--- src/rtl/fetch_pkg.sv ---
// fetch_pkg: shared types and constants for the fetch unit.
// Opcodes, fetch FSM states and the default PC width.
package fetch_pkg;

  localparam int PC_W_DEF = 9;

  localparam logic [5:0] OP_ADD = 6'd0;
  localparam logic [5:0] OP_SUB = 6'd1;
  localparam logic [5:0] OP_MUL = 6'd2;
  localparam logic [5:0] OP_AND = 6'd3;
  localparam logic [5:0] OP_OR  = 6'd4;
  localparam logic [5:0] OP_XOR = 6'd5;
  localparam logic [5:0] OP_NOT = 6'd6;
  localparam logic [5:0] OP_NOR = 6'd7;
  localparam logic [5:0] OP_SLA = 6'd8;
  localparam logic [5:0] OP_SRA = 6'd9;
  localparam logic [5:0] OP_SLL = 6'd10;
  localparam logic [5:0] OP_SRL = 6'd11;
  localparam logic [5:0] OP_BEQ = 6'd14;
  localparam logic [5:0] OP_J   = 6'd20;
  localparam logic [5:0] OP_JR  = 6'd21;
  localparam logic [5:0] OP_JAL = 6'd22;

  typedef enum logic [1:0] {
    IDLE,
    FETCH,
    FULL
  } state_e;

  function automatic logic is_jump(
    input logic [31:0] ins
  );
    return ins[31:26] == OP_J;
  endfunction

endpackage

--- src/rtl/fetch_fifo.sv ---
// fetch_fifo: prefetch FIFO holding {pc, instruction} entries.
// Ports: clk_i/rst_i, push_i+wdata_i, pop_i, flush_i, rdata_o/valid_o/count_o.
module fetch_fifo #(
  parameter int W     = 32,
  parameter int DEPTH = 4,
  localparam int AW   = $clog2(DEPTH),
  localparam int CW   = AW + 1
) (
  input  logic          clk_i,
  input  logic          rst_i,
  input  logic          push_i,
  input  logic [W-1:0]  wdata_i,
  input  logic          pop_i,
  input  logic          flush_i,
  output logic [W-1:0]  rdata_o,
  output logic          valid_o,
  output logic [CW-1:0] count_o
);

  logic [W-1:0]  mem_q [DEPTH];
  logic [AW-1:0] wr_q, rd_q;
  logic [CW-1:0] cnt_q;
  logic          do_pop;

  assign do_pop = pop_i && (cnt_q != '0);

  always_ff @(posedge clk_i or posedge rst_i) begin
    if (rst_i) begin
      wr_q  <= '0;
      rd_q  <= '0;
      cnt_q <= '0;
    end else if (flush_i) begin
      wr_q  <= '0;
      rd_q  <= '0;
      cnt_q <= '0;
    end else begin
      if (push_i) wr_q <= wr_q + 1'b1;
      if (do_pop) rd_q <= rd_q + 1'b1;
      cnt_q <= cnt_q + CW'(push_i) - CW'(do_pop);
    end
  end

  always_ff @(posedge clk_i) begin
    if (push_i && !flush_i) mem_q[wr_q] <= wdata_i;
  end

  assign valid_o = cnt_q != '0;
  // Empty FIFO shows zeros so the head reads 0 out of reset.
  assign rdata_o = valid_o ? mem_q[rd_q] : '0;
  assign count_o = cnt_q;

endmodule

--- src/rtl/instr_fetch.sv ---
// instr_fetch: PC generator, imem requester and prefetch FIFO front end.
// Ports: clk/reset/run, imem_en/addr/rdata, instr_valid/ready/instruction/
// instr_pc, redirect_valid/pc, fifo_count. Option: FETCH_JUMP_PREDECODE_EN.
module instr_fetch
  import fetch_pkg::*;
#(
  parameter int              PC_W       = PC_W_DEF,
  parameter int              FIFO_DEPTH = 4,
  parameter logic [PC_W-1:0] RESET_PC   = '0
) (
  input  logic                        clk,
  input  logic                        reset,
  input  logic                        run,
  output logic                        imem_en,
  output logic [PC_W-1:0]             imem_addr,
  input  logic [31:0]                 imem_rdata,
  output logic                        instr_valid,
  input  logic                        instr_ready,
  output logic [31:0]                 instruction,
  output logic [PC_W-1:0]             instr_pc,
  input  logic                        redirect_valid,
  input  logic [PC_W-1:0]             redirect_pc,
  output logic [$clog2(FIFO_DEPTH):0] fifo_count
);

  localparam int CW = $clog2(FIFO_DEPTH) + 1;

  state_e          state_q, state_d;
  logic [PC_W-1:0] pc_q, pc_d;
  logic [PC_W-1:0] ipc_q;
  logic            infl_q, infl_d;
  logic            push, pop, jump;
  logic [PC_W-1:0] jump_pc;
  logic [CW:0]     need;
  logic            room;
  logic [PC_W+31:0] head;

  // A redirect discards the response arriving this cycle.
  assign push = infl_q && !redirect_valid;
  assign pop  = instr_valid && instr_ready;

`ifdef FETCH_JUMP_PREDECODE_EN
  assign jump    = push && is_jump(imem_rdata);
  assign jump_pc = imem_rdata[PC_W-1:0];
`else
  assign jump    = 1'b0;
  assign jump_pc = '0;
`endif

  always_comb begin
    imem_en = 1'b0;
    unique case (state_q)
      IDLE:  imem_en = 1'b0;
      FETCH: imem_en = run;
      FULL:  imem_en = 1'b0;
      default: imem_en = 1'b0;
    endcase

    infl_d = imem_en && !redirect_valid && !jump;

    // Occupancy after this edge plus the next cycle's request
    // must fit, so every response has a slot when it returns.
    need = {1'b0, fifo_count}
         + (CW+1)'(push)
         + (CW+1)'(infl_d)
         + (CW+1)'(1)
         - (CW+1)'(pop);
    room = need <= (CW+1)'(FIFO_DEPTH);

    pc_d = pc_q;
    if (redirect_valid)   pc_d = redirect_pc;
    else if (jump)        pc_d = jump_pc;
    else if (imem_en)     pc_d = pc_q + 1'b1;

    state_d = state_q;
    if (redirect_valid)   state_d = run ? FETCH : IDLE;
    else if (!run)        state_d = IDLE;
    else                  state_d = room ? FETCH : FULL;
  end

  always_ff @(posedge clk or posedge reset) begin
    if (reset) begin
      state_q <= IDLE;
      pc_q    <= RESET_PC;
      infl_q  <= 1'b0;
      ipc_q   <= '0;
    end else begin
      state_q <= state_d;
      pc_q    <= pc_d;
      infl_q  <= infl_d;
      if (imem_en) ipc_q <= pc_q;
    end
  end

  assign imem_addr = pc_q;

  fetch_fifo #(
    .W     (PC_W + 32),
    .DEPTH (FIFO_DEPTH)
  ) u_fifo (
    .clk_i   (clk),
    .rst_i   (reset),
    .push_i  (push),
    .wdata_i ({ipc_q, imem_rdata}),
    .pop_i   (pop),
    .flush_i (redirect_valid),
    .rdata_o (head),
    .valid_o (instr_valid),
    .count_o (fifo_count)
  );

  assign {instr_pc, instruction} = head;

endmodule

--- config.mk ---
export PLATFORM = asap7
export DESIGN_NAME = instr_fetch
export DESIGN_NICKNAME = d
export VERILOG_FILES = /design/src/rtl/fetch_pkg.sv /design/src/rtl/fetch_fifo.sv /design/src/rtl/instr_fetch.sv
export SDC_FILE = /design/constraint.sdc
export NUM_CORES = 1
export LEC_CHECK = 0
export ABC_AREA = 1
export BUFFER_PORTS_ARGS = -buffer_cell BUFx2_ASAP7_75t_R
export CAP_MARGIN = 25
export CORE_ASPECT_RATIO = 0.6
export CORE_MARGIN = 1
export CORE_UTILIZATION = 45
export CORNER = TC
export DETAILED_ROUTE_END_ITERATION = 6
export MAX_ROUTING_LAYER = M5
export PLACE_DENSITY = 0.68
export SETUP_SLACK_MARGIN = 20.0
export SLEW_MARGIN = 15
export SYNTH_ARGS = -nofsm -noshare
export SYNTH_HDL_FRONTEND = slang
export SYNTH_SLANG_ARGS = --single-unit
--- constraint.sdc ---
# times in ps, capacitances in fF
create_clock -name clk -period 650 [get_ports clk]
set_clock_uncertainty 5 [all_clocks]
set_input_delay 97.5 -clock clk [delete_from_list [all_inputs] [get_ports clk]]
set_output_delay 97.5 -clock clk [all_outputs]
set_load 10 [all_outputs]
### After elaboration in Yosys (flattened, before gate mapping)

Memory sizes are Yosys's and may differ from the RTL's.
Index checks and enable logic that the tools add are counted.

* register bits after elaboration: 28
* memories: 1
* logic and storage cells: 44
* input bits: 46
* RAM bits: 164

* magnitude comparators: 1
* eq/ne operators: 1
* $add $sub $neg: 9
* muxes and demuxes: 15
* reduce and logical (&&, ||, !) cells: 10

Memories
* u_fifo.mem_q: words 4, width 41, read ports 1, clocked after memory_dff 0, wr ports 1, line fetch_fifo.sv:20 `logic [W-1:0] mem_q [DEPTH];`

Operator list (count)
* 41-bit two-way mux: 1
* 9-bit two-way mux: 2
* 2-bit two-way mux: 7
* 9-bit by 1-bit adder with 9-bit output (second input constant): 1
* 2-bit nonzero test: 3
* 1-bit logical AND: 5
* 2-bit by 1-bit adder with 2-bit output (second input constant): 2
* 3-bit by 1-bit adder with 4-bit output: 1
* 4-bit by 1-bit adder with 4-bit output: 1
* 4-bit by 1-bit adder with 4-bit output (second input constant): 1
* 4-bit by 3-bit less-or-equal comparator with 1-bit output (second input constant): 1
* 1-bit two-way mux: 4
* 4-bit by 1-bit subtractor with 4-bit output: 1
* 3-bit by 1-bit adder with 3-bit output: 1
* 3-bit two-way mux: 1
* 3-bit nonzero test: 1
* 3-bit by 1-bit subtractor with 3-bit output: 1
* 2-bit by 1-bit == test with 1-bit output (second input constant): 1
* 1-bit logical NOT: 1

### Longest topological paths before layout

Gate-level depths: netlist (run 1).

* word-level depth: 10
* depth in mapped cells: 9
* mapped depth without buffers: 8

### Cells and area by module

A second synthesis (run 1) with hierarchy kept.

* cells, all modules: 944
* area, all modules: 135.273 sq um

By module, submodules not included
* fetch_fifo: cells an instance 821, instances 1, area each 117.923 sq um
* instr_fetch: cells an instance 123, instances 1, area each 17.350 sq um

### Worst setup path before layout (run 1)

Ideal clock, no wire load.

* kind: register to register
* start point: reg u_fifo.cnt_q[2] (netlist: u_fifo.count_o[2])
* end point: reg u_fifo.cnt_q[2] (netlist: u_fifo.count_o[2])
* arrival time: 311.8 ps
* cell stages (with the launch flop): 10
* path buffers: 1
* path slack: 312.1 ps
* cells stage by stage: DFFASRHQNx1 INVx1 OA211x2 BUFx6f AOI21x1 INVx1 NAND2x1 FAx1 OR3x1 AND3x1

* cells in the longest elaborated chain, start to end: 5
* elaborated cells on any way between the ends: 6
* classes of those cells: 2 x add/sub; 1 x mux; 3 x reduce/logical

Ends and longest elaborated chain
* from (decl): line fetch_fifo.sv:22 `logic [CW-1:0] cnt_q;`
* from (signal assigned): line fetch_fifo.sv:39 `cnt_q <= cnt_q + CW'(push_i) - CW'(do_pop);`
* branches (longest 3 deep; another with 3-bit by 1-bit adder with 3-bit output)
* 3-bit by 1-bit subtractor with 3-bit output *: line fetch_fifo.sv:39
* 3-bit two-way mux *: line fetch_fifo.sv:32 `end else if (flush_i) begin`

Every way passes the cells marked *.
A chain may end at the register's enable or synchronous reset.

### Final worst setup path (run 1)

* start point: reg u_fifo.rd_q[0]
* end point: out instruction[7]

* cells in the longest elaborated chain, start to end: 2

Ends and longest elaborated chain
* from (decl): line fetch_fifo.sv:21 `logic [AW-1:0] wr_q, rd_q;`
* from (signal assigned): line fetch_fifo.sv:38 `if (do_pop) rd_q <= rd_q + 1'b1;`
* memory 4 x 41 bit
* 41-bit two-way mux: line fetch_fifo.sv:49 `assign rdata_o = valid_o ? mem_q[rd_q] : '0;`
* to (decl): line instr_fetch.sv:19 `output logic [31:0] instruction,`

No other way between the ends.

==> results of run 1 <==
-- metrics by stage --
step / hold WS, ps / util (%) / total power (uW) / std cells / setup WS, ps
detailed placement: 65.54 / 47.82 / 1175 / 1094 / 235.9
finish: 20.16 / 51.37 / 1568 / 1130 / 144.5
CTS: 30.53 / 51.03 / 1571 / 1126 / 148.7
global route: 17.40 / 51.37 / 1616 / 1130 / 130.5
floorplan: 62.91 / - / 1079 / 964 / 312.1
global placement: 65.52 / 47.82 / 1174 / 1094 / 235.2
-- cell families after synthesis --
group / count (synthesis)
buffers and inverters: 110
AOI/OAI and AO/OA: 410
DFF: 192
xor gates and xnor gates: 3
other: 1
adders and majority gates: 1
and+or+nand+nor: 220
-- state kept, by name (all words and copies together), names as in the netlist --
| register | flops |
|---|---|
| imem_addr | 9 |
| infl_q | 1 |
| ipc_q | 9 |
| state_q | 2 |
| u_fifo.count_o | 3 |
| u_fifo.mem_q | 164 |
| u_fifo.rd_q | 2 |
| u_fifo.wr_q | 2 |
-- worst min-delay path by stage --
stage / startpoint / end / slack (ps)
after floorplan: u_fifo.mem_q[1][32]$_DFFE_PP_ / u_fifo.mem_q[1][32]$_DFFE_PP_ / 63
after global placement: u_fifo.mem_q[0][6]$_DFFE_PP_ / u_fifo.mem_q[0][6]$_DFFE_PP_ / 66
after detailed placement: u_fifo.mem_q[3][5]$_DFFE_PP_ / u_fifo.mem_q[3][5]$_DFFE_PP_ / 66
after CTS: redirect_pc[2] / imem_addr[2]$_DFFE_PP0P_ / 31
after global routing: reset / u_fifo.count_o[2]$_DFF_PP0_ / 17
final: reset / u_fifo.count_o[2]$_DFF_PP0_ / 20
-- power by group through the flow --
| stage | Clock, uW | Sequential (uW) | Combinational, uW |
|---|---|---|---|
| 2_1_floorplan | 0 | 529 | 550 |
| 3_3_place_gp | 0 | 534 | 640 |
| 3_5_place_dp | 0 | 534 | 641 |
| 4_1_cts | 403 | 525 | 643 |
| 5_1_grt | 413 | 530 | 674 |
| 6_report | 400 | 524 | 644 |
-- area by class of cell --
class,count,share of cell area (%)
Clock inverter,10,1.142
Multi-Input combinational cell,634,41.41
Sequential cell,192,41.61
Tap cell,94,1.952
Clock buffer,22,5.107
Tie cell,28,0.8720
Timing Repair Buffer,114,6.727
Inverter,36,1.183
-- critical path, stage by stage (launching register included) --
cell and delay, ps:
DFFASRHQNx1_ASAP7_75t_R 62, INVx2_ASAP7_75t_R 60, BUFx6f_ASAP7_75t_R 60, AO21x1_ASAP7_75t_R 32
AO21x1_ASAP7_75t_R 24, AOI21x1_ASAP7_75t_R 17, BUFx2_ASAP7_75t_R 46
-- layout by cell type (no fill, tap or decap), types with 4 or more instances in the layout --
master and instances:
AO21x1_ASAP7_75t_R 346, NOR2x1_ASAP7_75t_R 184, DFFHQNx1_ASAP7_75t_R 164, BUFx2_ASAP7_75t_R 100, AOI21x1_ASAP7_75t_R 44, INVx1_ASAP7_75t_R 30
DFFASRHQNx1_ASAP7_75t_R 28, TIEHIx1_ASAP7_75t_R 28, BUFx16f_ASAP7_75t_R 18, AND3x1_ASAP7_75t_R 10, NAND2x1_ASAP7_75t_R 8, BUFx6f_ASAP7_75t_R 8
AND2x2_ASAP7_75t_R 7, INVx2_ASAP7_75t_R 6, OAI21x1_ASAP7_75t_R 6, OA21x2_ASAP7_75t_R 6, INVx3_ASAP7_75t_R 5, OR3x1_ASAP7_75t_R 4
BUFx24_ASAP7_75t_R 4, BUFx3_ASAP7_75t_R 4
-- routing by layer --
layer | track usage, % | vias to the layer above
M1 | - | 3288
M2 | 21.69 | 4459
M3 | 13.68 | 384
M4 | 3.218 | 77
M5 | 2.192 | 0
M6 | - | 0
M7 | - | -
==> flow_summary.html, run 1 <==
<table>
<tr><th>Metric</th><th>Value</th></tr>
<tr><th colspan="2">Critical path</th></tr>
<tr><td>Launching point of the worst reg2reg path</td><td>infl_q$_DFF_PP0_</td></tr>
<tr><td>Startpoint class of the critical path</td><td>register</td></tr>
<tr><td>Worst setup EP type</td><td>output pin</td></tr>
<tr><td>Required time at the endpoint of the critical path</td><td>548 ps</td></tr>
<tr><td>Worst Reg2Reg Path Length in Cells</td><td>5</td></tr>
<tr><td>Endpoint of the worst setup timing path</td><td>instruction[7]</td></tr>
<tr><td>CP Data Arrival Time</td><td>403 ps</td></tr>
<tr><td>Path type of the worst setup path</td><td>register to output pin</td></tr>
<tr><td>Worst setup startpoint</td><td>u_fifo.rd_q[0]$_DFFE_PP0P_</td></tr>
<tr><td>Destination of the worst register-to-register timing path</td><td>u_fifo.mem_q[1][26]$_DFFE_PP_</td></tr>
<tr><td>Worst setup slack for register-to-register paths</td><td>287 ps</td></tr>
<tr><td>Largest driver fanout on the critical path</td><td>42</td></tr>
<tr><th colspan="2">CTS</th></tr>
<tr><td>Number of H-tree levels</td><td>4</td></tr>
<tr><td>TritonCTS clock tree</td><td>built</td></tr>
<tr><td>Post-CTS Setup Inserts</td><td>0</td></tr>
<tr><td>Clock edge transition at the registers on the reported setup and hold paths</td><td>14 ps</td></tr>
<tr><td>Number of sinks handled by clock tree synthesis</td><td>192</td></tr>
<tr><td>Longest Clk Path Bufs</td><td>2</td></tr>
<tr><td>Clock root cell</td><td>BUFx8_ASAP7_75t_R</td></tr>
<tr><td>Later-pin clock latency in the skew report</td><td>78 ps</td></tr>
<tr><td>Clock buffer count from CTS</td><td>17</td></tr>
<tr><td>Post_cts resized</td><td>0</td></tr>
<tr><td>Number of hold buffers added after CTS</td><td>0</td></tr>
<tr><th colspan="2">Synthesis</th></tr>
<tr><td>Fraction of registers with async set/reset</td><td>14.58%</td></tr>
<tr><td>Compound-Gate Fraction of Synth Area</td><td>29.97%</td></tr>
<tr><td>Avg Inst Size Synth</td><td>0.1345 um2</td></tr>
<tr><td>Simple-gate portion of the synthesized area</td><td>15.63%</td></tr>
<tr><td>Top_reg_cell synth</td><td>DFFHQNx1_ASAP7_75t_R</td></tr>
<tr><td>Most numerous cell in the Yosys netlist</td><td>AO21x1_ASAP7_75t_R</td></tr>
<tr><td>Share of the synthesized area in the top cell type</td><td>37.95%</td></tr>
<tr><td>Yosys warning count</td><td>1</td></tr>
<tr><td>Post-synthesis cell type count</td><td>30</td></tr>
<tr><td>Combined area of all synthesized cells</td><td>126.0 um2</td></tr>
<tr><td>Number of instances in the synthesized netlist</td><td>937</td></tr>
<tr><td>Yosys top cell by area</td><td>DFFHQNx1_ASAP7_75t_R</td></tr>
<tr><td>Xor/xnor cell area share of the yosys netlist</td><td>0.3818%</td></tr>
<tr><td>Most numerous cell types in the synthesized netlist</td><td>AO21x1_ASAP7_75t_R (346), NOR2x1_ASAP7_75t_R (184), DFFHQNx1_ASAP7_75t_R (164), AOI21x1_ASAP7_75t_R (44), BUFx2_ASAP7_75t_R (41)</td></tr>
<tr><td>Fraction of the mapped netlist area in adder cells</td><td>0.1620%</td></tr>
<tr><td>Sequential fraction of the synthesis area</td><td>46.37%</td></tr>
<tr><td>Cell types with the largest area share after synthesis</td><td>DFFHQNx1_ASAP7_75t_R (38%), AO21x1_ASAP7_75t_R (24%), NOR2x1_ASAP7_75t_R (13%), DFFASRHQNx1_ASAP7_75t_R (8.4%), AOI21x1_ASAP7_75t_R (4.1%)</td></tr>
<tr><td>Number of synthesized register bits</td><td>192</td></tr>
<tr><td>Dominant combinational cell family by area after synthesis</td><td>compound AO/OA/AOI/OAI gates</td></tr>
<tr><th colspan="2">Routing</th></tr>
<tr><td>Average vias per placed instance</td><td>7.264</td></tr>
<tr><td># DRC</td><td>0</td></tr>
<tr><td>Routed Wire Length</td><td>2.363 mm</td></tr>
<tr><td>Number of detailed-route iterations in the first pass</td><td>4</td></tr>
<tr><td>DR vias</td><td>8,208</td></tr>
<tr><td>Antenna viol nets, final</td><td>0</td></tr>
<tr><td>Top metal layer carrying routed signals</td><td>M5</td></tr>
<tr><td>Starting DRC count in detailed routing</td><td>176</td></tr>
<tr><td>Routed length per instance</td><td>2.091 um</td></tr>
<tr><td>Sum of M3 wire segment lengths after detailed routing</td><td>976 um</td></tr>
<tr><td>Routed length on M4</td><td>198 um</td></tr>
<tr><td>M2 routed wirelength after detailed routing</td><td>1.114 mm</td></tr>
<tr><th colspan="2">Finish</th></tr>
<tr><td>Area Overhead vs Synth</td><td>11.44%</td></tr>
<tr><td>NumNets Final</td><td>1,070</td></tr>
<tr><td>Final instance area</td><td>140.4 um2</td></tr>
<tr><td>Area of the multi-input gates</td><td>58.16 um2</td></tr>
<tr><td>Count of filler cells inserted in the layout</td><td>1,407</td></tr>
<tr><td>Share of post-route cells with drive strength above 1</td><td>16.80%</td></tr>
<tr><td>Diodes inserted</td><td>0</td></tr>
<tr><td>Area taken by flip-flops and latches</td><td>58.44 um2</td></tr>
<tr><th colspan="2">GRT</th></tr>
<tr><td>Wire length of the first global-routing pass</td><td>3.796 mm</td></tr>
<tr><td>Total global routing track utilization</td><td>10.72%</td></tr>
<tr><td>Aggregate global routing overflow</td><td>0</td></tr>
<tr><td>Vias in the first global route</td><td>7,455</td></tr>
<tr><td>Largest net degree at the start of global routing</td><td>85</td></tr>
<tr><th colspan="2">STA</th></tr>
<tr><td>Measured slew at the worst slew-check pin</td><td>171.1 ps</td></tr>
<tr><td>Setup repair after global routing missed its margin</td><td>false</td></tr>
<tr><td>Setup-violating endpoint count in the final report</td><td>0</td></tr>
<tr><td>Count of pins over their slew limit</td><td>0</td></tr>
<tr><td>Fraction of the cycle the final worst path needs</td><td>77.77%</td></tr>
<tr><td>Post-layout min period</td><td>505.5 ps</td></tr>
<tr><td>Maximum frequency from static timing analysis</td><td>1978 MHz</td></tr>
<tr><td>Total negative slack</td><td>0 ps</td></tr>
<tr><td>Headroom to the max-slew limit</td><td>46.52%</td></tr>
<tr><td>Number of endpoints with negative hold slack in the final report</td><td>0</td></tr>
<tr><th colspan="2">Place</th></tr>
<tr><td>DP HPWL</td><td>1.439 mm</td></tr>
<tr><td>Placed Instance Area</td><td>130.7 um2</td></tr>
<tr><td>Routability congestion estimate</td><td>0.5666</td></tr>
<tr><td>PortBufs</td><td>100</td></tr>
<tr><th colspan="2">Die</th></tr>
<tr><td>Die ar.</td><td>353.2 um2</td></tr>
<tr><td>Core Footprint</td><td>273.4 um2</td></tr>
<tr><td>Effective utilization at floorplan</td><td>46.09%</td></tr>
<tr><td>I/O pins</td><td>101</td></tr>
<tr><td>Horiz. Die Dim</td><td>23.60 um</td></tr>
<tr><td>Floorplan die height</td><td>14.96 um</td></tr>
<tr><td>Number of placement rows</td><td>47</td></tr>
<tr><th colspan="2">Power</th></tr>
<tr><td>Net Switching</td><td>612.0 uW</td></tr>
<tr><td>IR Drop Worst-Case VDD</td><td>4.836 mV</td></tr>
<tr><td>Leakage dissipation</td><td>0.1196 uW</td></tr>
<tr><td>Power per cell area</td><td>11,170 nW/um2</td></tr>
<tr><td>Part of the total power dissipated in combinational logic</td><td>41.1%</td></tr>
<tr><td>Internal power summed over all cells</td><td>956.3 uW</td></tr>
<tr><td>Flop pwr share</td><td>33.4%</td></tr>
<tr><td>Switching power share of the total</td><td>39.02%</td></tr>
<tr><td>Proportion of power drawn by the clock network</td><td>25.5%</td></tr>
<tr><th colspan="2">Status</th></tr>
<tr><td>Status</td><td>completed</td></tr>
<tr><th colspan="2">Min path</th></tr>
<tr><td>Class of the tightest hold or removal check</td><td>primary input to async pin</td></tr>
<tr><th colspan="2">Job</th></tr>
<tr><td>Maxcap violations</td><td>0</td></tr>
</table>
Power figures use the tool's default switching activity.
==> inputs of run 2 (changes only) <==
--- a/config.mk
+++ b/config.mk
@@ -5,7 +5,7 @@
 export SDC_FILE = /design/constraint.sdc
 export NUM_CORES = 1
 export LEC_CHECK = 0
-export ABC_AREA = 1
+export ABC_AREA = 0
 export BUFFER_PORTS_ARGS = -buffer_cell BUFx2_ASAP7_75t_R
 export CAP_MARGIN = 25
 export CORE_ASPECT_RATIO = 0.6
==> constraint.sdc (replaced) <==
# times in ps, capacitances in fF
create_clock -name clk -period 470 [get_ports clk]
set_clock_uncertainty 5 [all_clocks]
set_input_delay 70.5 -clock clk [delete_from_list [all_inputs] [get_ports clk]]
set_output_delay 70.5 -clock clk [all_outputs]
set_load 10 [all_outputs]
==> run 2 against run 1 <==
Effect of this change:
- sequential power rose by 37%
- highest routed layer unchanged
- count of clock-buffer cells in the layout rose by 3
- largest cell class is now multi-input gates
- utilization rose by 0.55 points
- synthesized cell count rose by 7.5%
==> flow_summary.html, run 2 <==
<table>
<tr><th>Metric</th><th>Value</th></tr>
<tr><th colspan="2">Synthesis</th></tr>
<tr><td>Sequential fraction of the synthesis area</td><td>44.82% (-1.6 points)</td></tr>
<tr><td>Post-synthesis cell type count</td><td>31 (+3.3%)</td></tr>
<tr><td>Cell types with the largest area share after synthesis</td><td>DFFHQNx1_ASAP7_75t_R (37%), AO21x1_ASAP7_75t_R (9.1%), DFFASRHQNx1_ASAP7_75t_R (8.1%), OA211x2_ASAP7_75t_R (7.6%), NAND2x1_ASAP7_75t_R (7.4%)</td></tr>
<tr><td>Most numerous cell types in the synthesized netlist</td><td>DFFHQNx1_ASAP7_75t_R (164), AO21x1_ASAP7_75t_R (136), NAND2x1_ASAP7_75t_R (110), INVx1_ASAP7_75t_R (103), AND2x2_ASAP7_75t_R (94)</td></tr>
<tr><td>Number of synthesized register bits</td><td>192 (unchanged)</td></tr>
<tr><td>Dominant combinational cell family by area after synthesis</td><td>compound AO/OA/AOI/OAI gates</td></tr>
<tr><td>Xor/xnor cell area share of the yosys netlist</td><td>1.107% (+0.73 points)</td></tr>
<tr><td>Most numerous cell in the Yosys netlist</td><td>DFFHQNx1_ASAP7_75t_R</td></tr>
<tr><td>Avg Inst Size Synth</td><td>0.1295 um2 (-3.7%)</td></tr>
<tr><td>Compound-Gate Fraction of Synth Area</td><td>25.26% (-4.7 points)</td></tr>
<tr><td>Yosys warning count</td><td>1 (unchanged)</td></tr>
<tr><td>Number of instances in the synthesized netlist</td><td>1,007 (+7.5%)</td></tr>
<tr><td>Yosys top cell by area</td><td>DFFHQNx1_ASAP7_75t_R</td></tr>
<tr><td>Fraction of the mapped netlist area in adder cells</td><td>0.1565% (-0.0054 points)</td></tr>
<tr><td>Combined area of all synthesized cells</td><td>130.4 um2 (+3.5%)</td></tr>
<tr><td>Share of the synthesized area in the top cell type</td><td>36.68% (-1.3 points)</td></tr>
<tr><td>Top_reg_cell synth</td><td>DFFHQNx1_ASAP7_75t_R</td></tr>
<tr><td>Simple-gate portion of the synthesized area</td><td>20.75% (+5.1 points)</td></tr>
<tr><td>Fraction of registers with async set/reset</td><td>14.58% (unchanged)</td></tr>
<tr><th colspan="2">Routing</th></tr>
<tr><td>Routed Wire Length</td><td>2.576 mm (+9.0%)</td></tr>
<tr><td>Antenna viol nets, final</td><td>0 (unchanged)</td></tr>
<tr><td>Starting DRC count in detailed routing</td><td>164 (-6.8%)</td></tr>
<tr><td>Number of detailed-route iterations in the first pass</td><td>4 (unchanged)</td></tr>
<tr><td># DRC</td><td>0 (unchanged)</td></tr>
<tr><td>Average vias per placed instance</td><td>7.126 (-1.9%)</td></tr>
<tr><td>DR vias</td><td>8,615 (+5.0%)</td></tr>
<tr><td>Routed length per instance</td><td>2.131 um (+1.9%)</td></tr>
<tr><th colspan="2">Place</th></tr>
<tr><td>Routability congestion estimate</td><td>0.6171 (+8.9%)</td></tr>
<tr><td># placed instances</td><td>1,169 (+6.9%)</td></tr>
<tr><td>DP HPWL</td><td>1.614 mm (+12%)</td></tr>
<tr><td>PortBufs</td><td>100 (unchanged)</td></tr>
<tr><th colspan="2">CTS</th></tr>
<tr><td>Clock edge transition at the registers on the reported setup and hold paths</td><td>14 ps (about the same)</td></tr>
<tr><td>Clock root cell</td><td>BUFx8_ASAP7_75t_R</td></tr>
<tr><td>Number of sinks handled by clock tree synthesis</td><td>192 (unchanged)</td></tr>
<tr><td>Clock buffer count from CTS</td><td>17 (unchanged)</td></tr>
<tr><td>Longest Clk Path Bufs</td><td>2 (unchanged)</td></tr>
<tr><td>TritonCTS clock tree</td><td>built</td></tr>
<tr><td>Number of H-tree levels</td><td>4 (unchanged)</td></tr>
<tr><td>Later-pin clock latency in the skew report</td><td>79 ps (about the same)</td></tr>
<tr><th colspan="2">Critical path</th></tr>
<tr><td>Required time at the endpoint of the critical path</td><td>395 ps (-153 ps)</td></tr>
<tr><td>Worst setup startpoint</td><td>u_fifo.count_o[1]$_DFF_PP0_</td></tr>
<tr><td>CP Data Arrival Time</td><td>353 ps (-50 ps)</td></tr>
<tr><td>Launching point of the worst reg2reg path</td><td>u_fifo.count_o[1]$_DFF_PP0_</td></tr>
<tr><td>Worst setup EP type</td><td>output pin</td></tr>
<tr><td>Startpoint class of the critical path</td><td>register</td></tr>
<tr><td>Largest driver fanout on the critical path</td><td>45 (+7.1%)</td></tr>
<tr><td>Worst Reg2Reg Path Length in Cells</td><td>8 (+3)</td></tr>
<tr><td>Path type of the worst setup path</td><td>register to output pin</td></tr>
<tr><th colspan="2">STA</th></tr>
<tr><td>Maximum frequency from static timing analysis</td><td>2334 MHz</td></tr>
<tr><td>Measured slew at the worst slew-check pin</td><td>149.9 ps (-21.27 ps)</td></tr>
<tr><td>Fraction of the cycle the final worst path needs</td><td>91.16%</td></tr>
<tr><td>Count of pins over their slew limit</td><td>0 (unchanged)</td></tr>
<tr><td>Headroom to the max-slew limit</td><td>53.17% (+6.6 points)</td></tr>
<tr><td>Number of endpoints with negative hold slack in the final report</td><td>0 (unchanged)</td></tr>
<tr><td>Total negative slack</td><td>0 ps (unchanged)</td></tr>
<tr><td>Post-layout min period</td><td>428.5 ps</td></tr>
<tr><td>Setup-violating endpoint count in the final report</td><td>0 (unchanged)</td></tr>
<tr><td>Setup repair after global routing missed its margin</td><td>false</td></tr>
<tr><th colspan="2">Finish</th></tr>
<tr><td>Number of flip-flops under the largest register name</td><td>164 (unchanged)</td></tr>
<tr><td>Commonest cells after routing, fill and taps aside</td><td>DFFHQNx1_ASAP7_75t_R (164), AO21x1_ASAP7_75t_R (136), INVx1_ASAP7_75t_R (103)</td></tr>
<tr><td>Area Overhead vs Synth</td><td>13.13%</td></tr>
<tr><td>NumNets Final</td><td>1,147 (+7.2%)</td></tr>
<tr><td>Area of the multi-input gates</td><td>62.93 um2 (+8.2%)</td></tr>
<tr><td>Diodes inserted</td><td>0 (unchanged)</td></tr>
<tr><td>Biggest register</td><td>u_fifo.mem_q</td></tr>
<tr><td>Number of non-filler instances in the completed layout</td><td>1,209 (+7.0%)</td></tr>
<tr><td>Share of post-route cells with drive strength above 1</td><td>39.62% (+23 points)</td></tr>
<tr><td>Area taken by flip-flops and latches</td><td>58.44 um2 (unchanged)</td></tr>
<tr><td>Count of filler cells inserted in the layout</td><td>1,442 (+2.5%)</td></tr>
<tr><td>Most common cell after layout, fill and taps aside</td><td>DFFHQNx1_ASAP7_75t_R</td></tr>
<tr><th colspan="2">Die</th></tr>
<tr><td>Floorplan die height</td><td>15.19 um (+1.5%)</td></tr>
<tr><td>Core Footprint</td><td>284.1 um2 (+3.9%)</td></tr>
<tr><td>Effective utilization at floorplan</td><td>45.89% (-0.20 points)</td></tr>
<tr><td>Number of placement rows</td><td>48 (+2.1%)</td></tr>
<tr><td>Horiz. Die Dim</td><td>23.98 um (+1.6%)</td></tr>
<tr><td>I/O pins</td><td>101 (unchanged)</td></tr>
<tr><td>Die ar.</td><td>364.1 um2 (+3.1%)</td></tr>
<tr><th colspan="2">GRT</th></tr>
<tr><td>Wire length of the first global-routing pass</td><td>3.909 mm (+3.0%)</td></tr>
<tr><td>Aggregate global routing overflow</td><td>0 (unchanged)</td></tr>
<tr><td>Largest net degree at the start of global routing</td><td>155 (+82%)</td></tr>
<tr><td>Vias in the first global route</td><td>7,482 (+0.36%)</td></tr>
<tr><td>Total global routing track utilization</td><td>10.98% (+0.26 points)</td></tr>
<tr><th colspan="2">Job</th></tr>
<tr><td>Maxcap violations</td><td>0 (unchanged)</td></tr>
<tr><th colspan="2">Power</th></tr>
<tr><td>Net Switching</td><td>822.8 uW (+34%)</td></tr>
<tr><td>Proportion of power drawn by the clock network</td><td>23.2% (-2.3 points)</td></tr>
<tr><td>IR Drop Worst-Case VDD</td><td>8.180 mV (+69%)</td></tr>
<tr><td>Leakage dissipation</td><td>0.1396 uW (+17%)</td></tr>
<tr><td>Internal power summed over all cells</td><td>1301 uW (+36%)</td></tr>
<tr><td>Flop pwr share</td><td>33.8% (+0.4 points)</td></tr>
<tr><td>Switching power share of the total</td><td>38.75% (-0.27 points)</td></tr>
<tr><td>Power per cell area</td><td>14,400 nW/um2 (+29%)</td></tr>
<tr><td>Part of the total power dissipated in combinational logic</td><td>43.0% (+1.9 points)</td></tr>
<tr><td>Final Total Pwr</td><td>2124 uW (+35%)</td></tr>
<tr><th colspan="2">Status</th></tr>
<tr><td>Status</td><td>completed</td></tr>
<tr><th colspan="2">Min path</th></tr>
<tr><td>Class of the tightest hold or removal check</td><td>primary input to async pin</td></tr>
</table>
==> run 2: power by group through the flow <==
stage	registers [uW]	logic, uW	clock network (uW)
floorplan	710	766	0
global placement	725	886	0
detailed placement	726	887	0
CTS	713	889	497
global route	723	947	512
finish	717	914	493
==> run 2: per-stage QoR <==
step / hold WS, ps / worst slack (ps) / util, % / instance area, um2
floorplan: 47.07 / 111.8 / - / 131.6
global placement: 48.34 / 121.2 / 48.49 / 137.8
detailed placement: 49.01 / 116.2 / 48.49 / 137.8
CTS: 5.440 / 31.49 / 51.00 / 144.9
global route: 3.666 / 27.20 / 51.91 / 147.5
finish: 6.699 / 41.54 / 51.91 / 147.5
==> run 2: metal layers <==
layer / vias up / track usage (%) / routed length (um)
M7: - / - / 0
M6: 0 / - / 0
M5: 0 / 2.539 / 82
M4: 88 / 2.327 / 187
M3: 383 / 13.68 / 1055
M2: 4679 / 23.08 / 1250
M1: 3465 / - / -
==> run 2: area by class of cell <==
| class | count | area share (%) |
|---|---|---|
| clock buffer | 25 | 4.468 |
| clock inverter | 7 | 0.3756 |
| inverter | 105 | 3.133 |
| multi-input combinational | 634 | 42.66 |
| sequential | 192 | 39.62 |
| tap | 96 | 1.898 |
| tie | 28 | 0.8303 |
| timing repair buffer | 122 | 7.018 |
==> run 2: worst max-delay path: stages, from the launching register on <==
cell                     delay (ps)
DFFASRHQNx1_ASAP7_75t_R          88
NAND3x2_ASAP7_75t_R              33
BUFx4_ASAP7_75t_R                62
OA21x2_ASAP7_75t_R               36
BUFx2_ASAP7_75t_R                37
==> run 2: worst paths after layout <==
kind | end | slack (ps)
min in group clk | imem_addr[6]$_DFFE_PP0P_ | 10
worst min-delay path | ipc_q[5]$_DFFE_PP0P_ | 7
worst max register to register | u_fifo.count_o[2]$_DFF_PP0_ | 113
worst min register to register | u_fifo.mem_q[2][35]$_DFFE_PP_ | 49
worst max-delay path | instruction[24] | 42
max in group asynchronous | state_q[1]$_DFF_PP0_ | 365
==> run 2: cell families (layout without fill, tap and decap cells) <==
group | Yosys count | in the layout
AOI/OAI and AO/OA | 321 | 321
and+or+nand+nor | 303 | 303
DFF | 192 | 192
buffers and inverters | 180 | 259
xor gates and xnor gates | 9 | 9
adders and majority gates | 1 | 1
other | 1 | 28
==> run 2: what timing repair did <==
action | in CTS | in global routing
gates resized for setup | 0 | 25
setup buffers | 0 | 3
hold buffers | 0 | 1
endpoints found under the hold margin | 0 | 3
setup endpoints to repair | 0 | 33
==> inputs of run 3 (changes only) <==
--- a/config.mk
+++ b/config.mk
@@ -12,9 +12,11 @@
 export CORE_MARGIN = 1
 export CORE_UTILIZATION = 45
 export CORNER = TC
+export CTS_CLUSTER_SIZE = 8
 export DETAILED_ROUTE_END_ITERATION = 6
 export MAX_ROUTING_LAYER = M5
 export PLACE_DENSITY = 0.68
+export RECOVER_POWER = 50
 export SETUP_SLACK_MARGIN = 20.0
 export SLEW_MARGIN = 15
 export SYNTH_ARGS = -nofsm -noshare
==> run 3 against run 2 <==
Effect of this change:
- the flow now finishes with violations (slew limit)
- utilization down 0.13 points
- power about the same
- wire length about the same
- non-clock buffer count unchanged
- critical path depth unchanged
- cell area down 0.25%
- combinational power about the same
==> flow_summary.html, run 3 (synthesis gave the netlist of run 2 again) <==
<table>
<tr><th>Metric</th><th>Value</th></tr>
<tr><th colspan="2">Routing</th></tr>
<tr><td>Antenna viol nets, final</td><td>0 (unchanged)</td></tr>
<tr><td>Routed length per instance</td><td>2.129 um (about the same)</td></tr>
<tr><td>Number of detailed-route iterations in the first pass</td><td>4 (unchanged)</td></tr>
<tr><td>Starting DRC count in detailed routing</td><td>170 (+3.7%)</td></tr>
<tr><td>Average vias per placed instance</td><td>7.099 (-0.37%)</td></tr>
<tr><td>DR vias</td><td>8,583 (-0.37%)</td></tr>
<tr><td>Routed Wire Length</td><td>2.574 mm (about the same)</td></tr>
<tr><td># DRC</td><td>0 (unchanged)</td></tr>
<tr><th colspan="2">Power</th></tr>
<tr><td>Switching power share of the total</td><td>38.73% (about the same)</td></tr>
<tr><td>Internal power summed over all cells</td><td>1300 uW (about the same)</td></tr>
<tr><td>Part of the total power dissipated in combinational logic</td><td>43.0% (about the same)</td></tr>
<tr><td>Proportion of power drawn by the clock network</td><td>23.2% (about the same)</td></tr>
<tr><td>Power per cell area</td><td>14,420 nW/um2 (+0.19%)</td></tr>
<tr><td>Leakage dissipation</td><td>0.1386 uW (-0.73%)</td></tr>
<tr><td>Flop pwr share</td><td>33.8% (about the same)</td></tr>
<tr><td>Net Switching</td><td>822.0 uW (-0.10%)</td></tr>
<tr><td>IR Drop Worst-Case VDD</td><td>8.182 mV (about the same)</td></tr>
<tr><th colspan="2">Critical path</th></tr>
<tr><td>Path type of the worst setup path</td><td>register to output pin</td></tr>
<tr><td>Worst Reg2Reg Path Length in Cells</td><td>5 (-3)</td></tr>
<tr><td>Cells along the critical path</td><td>NAND3x2 &gt; BUFx4 &gt; OA21x2 &gt; BUFx2</td></tr>
<tr><td>Largest driver fanout on the critical path</td><td>45 (unchanged)</td></tr>
<tr><td>Worst setup slack for register-to-register paths</td><td>58 ps (-55 ps)</td></tr>
<tr><td>Delay contributed by the slowest stage of the critical path</td><td>88 ps (about the same)</td></tr>
<tr><td>Required time at the endpoint of the critical path</td><td>395 ps (about the same)</td></tr>
<tr><td>CP max stage cell</td><td>DFFASRHQNx1_ASAP7_75t_R</td></tr>
<tr><td>Destination of the worst register-to-register timing path</td><td>u_fifo.mem_q[2][23]$_DFFE_PP_</td></tr>
<tr><td>WP depth</td><td>4 (unchanged)</td></tr>
<tr><td>Number of buffer and inverter stages on the critical path</td><td>2 (unchanged)</td></tr>
<tr><td>Startpoint class of the critical path</td><td>register</td></tr>
<tr><td>Cell class contributing the biggest share of worst-path delay</td><td>buffers and inverters</td></tr>
<tr><td>Worst setup EP type</td><td>output pin</td></tr>
<tr><td>Launching point of the worst reg2reg path</td><td>infl_q$_DFF_PP0_</td></tr>
<tr><td>CP Data Arrival Time</td><td>353 ps (about the same)</td></tr>
<tr><th colspan="2">Finish</th></tr>
<tr><td>Most common cell after layout, fill and taps aside</td><td>DFFHQNx1_ASAP7_75t_R</td></tr>
<tr><td>NumNets Final</td><td>1,147 (unchanged)</td></tr>
<tr><td>Diodes inserted</td><td>0 (unchanged)</td></tr>
<tr><td>Share of post-route cells with drive strength above 1</td><td>39.44% (-0.18 points)</td></tr>
<tr><td>Area Overhead vs Synth</td><td>12.85%</td></tr>
<tr><td>Number of flip-flops under the largest register name</td><td>164 (unchanged)</td></tr>
<tr><td>Commonest cells after routing, fill and taps aside</td><td>DFFHQNx1_ASAP7_75t_R (164), AO21x1_ASAP7_75t_R (136), BUFx2_ASAP7_75t_R (108)</td></tr>
<tr><td>Final instance area</td><td>147.1 um2 (-0.25%)</td></tr>
<tr><td>Biggest register</td><td>u_fifo.mem_q</td></tr>
<tr><th colspan="2">STA</th></tr>
<tr><td>Setup-violating endpoint count in the final report</td><td>0 (unchanged)</td></tr>
<tr><td>Fraction of the cycle the final worst path needs</td><td>91.17% (about the same)</td></tr>
<tr><td>Maximum frequency from static timing analysis</td><td>2334 MHz (about the same)</td></tr>
<tr><td>Count of pins over their slew limit</td><td>146 (+146)</td></tr>
<tr><td>Measured slew at the worst slew-check pin</td><td>333.9 ps (+184.0 ps)</td></tr>
<tr><td>Total negative slack</td><td>0 ps (unchanged)</td></tr>
<tr><td>Headroom to the max-slew limit</td><td>-4.338% (-58 points)</td></tr>
<tr><td>Number of endpoints with negative hold slack in the final report</td><td>0 (unchanged)</td></tr>
<tr><td>Setup repair after global routing missed its margin</td><td>false</td></tr>
<tr><td>Post-layout min period</td><td>428.5 ps (+0.05140 ps)</td></tr>
<tr><th colspan="2">CTS</th></tr>
<tr><td>Longest Clk Path Bufs</td><td>2 (unchanged)</td></tr>
<tr><td>TritonCTS clock tree</td><td>built</td></tr>
<tr><td>Number of H-tree levels</td><td>4 (unchanged)</td></tr>
<tr><td>Clock buffer count from CTS</td><td>17 (unchanged)</td></tr>
<tr><td>Number of sinks handled by clock tree synthesis</td><td>192 (unchanged)</td></tr>
<tr><td>Clock root cell</td><td>BUFx8_ASAP7_75t_R</td></tr>
<tr><td>Later-pin clock latency in the skew report</td><td>79 ps (about the same)</td></tr>
<tr><td>Clock edge transition at the registers on the reported setup and hold paths</td><td>14 ps (about the same)</td></tr>
<tr><th colspan="2">Die</th></tr>
<tr><td>Effective utilization at floorplan</td><td>45.89% (unchanged)</td></tr>
<tr><td>Die ar.</td><td>364.1 um2 (unchanged)</td></tr>
<tr><td>Core Footprint</td><td>284.1 um2 (unchanged)</td></tr>
<tr><td>Horiz. Die Dim</td><td>23.98 um (unchanged)</td></tr>
<tr><td>I/O pins</td><td>101 (unchanged)</td></tr>
<tr><td>Number of placement rows</td><td>48 (unchanged)</td></tr>
<tr><td>Floorplan die height</td><td>15.19 um (unchanged)</td></tr>
<tr><th colspan="2">Job</th></tr>
<tr><td>Maxcap violations</td><td>0 (unchanged)</td></tr>
<tr><th colspan="2">GRT</th></tr>
<tr><td>Vias in the first global route</td><td>7,482 (unchanged)</td></tr>
<tr><td>Total global routing track utilization</td><td>10.98% (unchanged)</td></tr>
<tr><td>Wire length of the first global-routing pass</td><td>3.909 mm (unchanged)</td></tr>
<tr><td>Aggregate global routing overflow</td><td>0 (unchanged)</td></tr>
<tr><td>Largest net degree at the start of global routing</td><td>155 (unchanged)</td></tr>
<tr><th colspan="2">Status</th></tr>
<tr><td>Status</td><td>complete, but fails checks</td></tr>
<tr><td>Failing checks</td><td>slew limit</td></tr>
<tr><th colspan="2">Place</th></tr>
<tr><td>Routability congestion estimate</td><td>0.6171 (unchanged)</td></tr>
<tr><td>DP HPWL</td><td>1.614 mm (unchanged)</td></tr>
<tr><td>Placed Instance Area</td><td>137.8 um2 (unchanged)</td></tr>
<tr><td>PortBufs</td><td>100 (unchanged)</td></tr>
<tr><th colspan="2">Min path</th></tr>
<tr><td>Class of the tightest hold or removal check</td><td>primary input to async pin</td></tr>
</table>
[run 3: timing repair]
action,in CTS,in global routing
hold buffers,0,1
setup endpoints to repair,0,33
endpoints found under the hold margin,0,3
resized for setup,0,25
setup buffers,0,3
[run 3: worst register-to-register path, stage by stage, from the launching register on]
cell and delay, ps:
DFFASRHQNx1_ASAP7_75t_R 92, NOR2x1_ASAP7_75t_R 46, AND3x1_ASAP7_75t_R 31, BUFx2_ASAP7_75t_R 133, NOR2x1_ASAP7_75t_R 66, AO21x1_ASAP7_75t_R 30
[run 3: how the worst max path moves through the flow]
stage | from | to | slack, ps
final | u_fifo.count_o[1]$_DFF_PP0_ | instruction[24] | 41
after CTS | u_fifo.rd_q[0]$_DFFE_PP0P_ | instruction[29] | 31
after floorplan | u_fifo.count_o[0]$_DFF_PP0_ | u_fifo.count_o[2]$_DFF_PP0_ | 112
after global placement | u_fifo.count_o[1]$_DFF_PP0_ | u_fifo.count_o[2]$_DFF_PP0_ | 121
after global routing | u_fifo.rd_q[0]$_DFFE_PP0P_ | instruction[2] | 27
after detailed placement | u_fifo.count_o[1]$_DFF_PP0_ | u_fifo.count_o[2]$_DFF_PP0_ | 116
[run 3: area by class of cell]
class | instances | area, um2
fill | 1451 | 137.0
clock buffer | 25 | 6.590
tie | 28 | 1.225
timing repair buffer | 122 | 10.02
inverter | 105 | 4.593
sequential | 192 | 58.44
tap | 96 | 2.799
multi-input combinational | 634 | 62.93
clock inverter | 7 | 0.5540
[run 3: through the flow]
stage                     total power (uW)  setup slack [ps]  hold slack (ps)  utilization [%]  cells
final                                 2122             41.49            5.450            51.79   1209
after floorplan                       1477             111.8            47.07                -   1034
after detailed placement              1613             116.2            49.01            48.49   1169
after global placement                1611             121.2            48.34            48.49   1169
after global routing                  2182             27.20            1.966            51.79   1209
after CTS                             2100             31.49            5.440            51.00   1201
[run 3: layer usage]
layer  vias to the layer above  GRT usage, %  wire (um)
M1                        3465             -          -
M2                        4670         23.08       1265
M3                         360         13.68       1051
M4                          88         2.327        175
M5                           0         2.539         82
M6                           0             -          0
M7                           -             -          0
[run 3: power groups by stage]
stage          clock network, uW  registers, uW  logic [uW]
3_5_place_dp                   0            726         887
5_1_grt                      512            723         947
6_report                     493            717         913
3_3_place_gp                   0            725         886
4_1_cts                      497            713         889
2_1_floorplan                  0            710         766
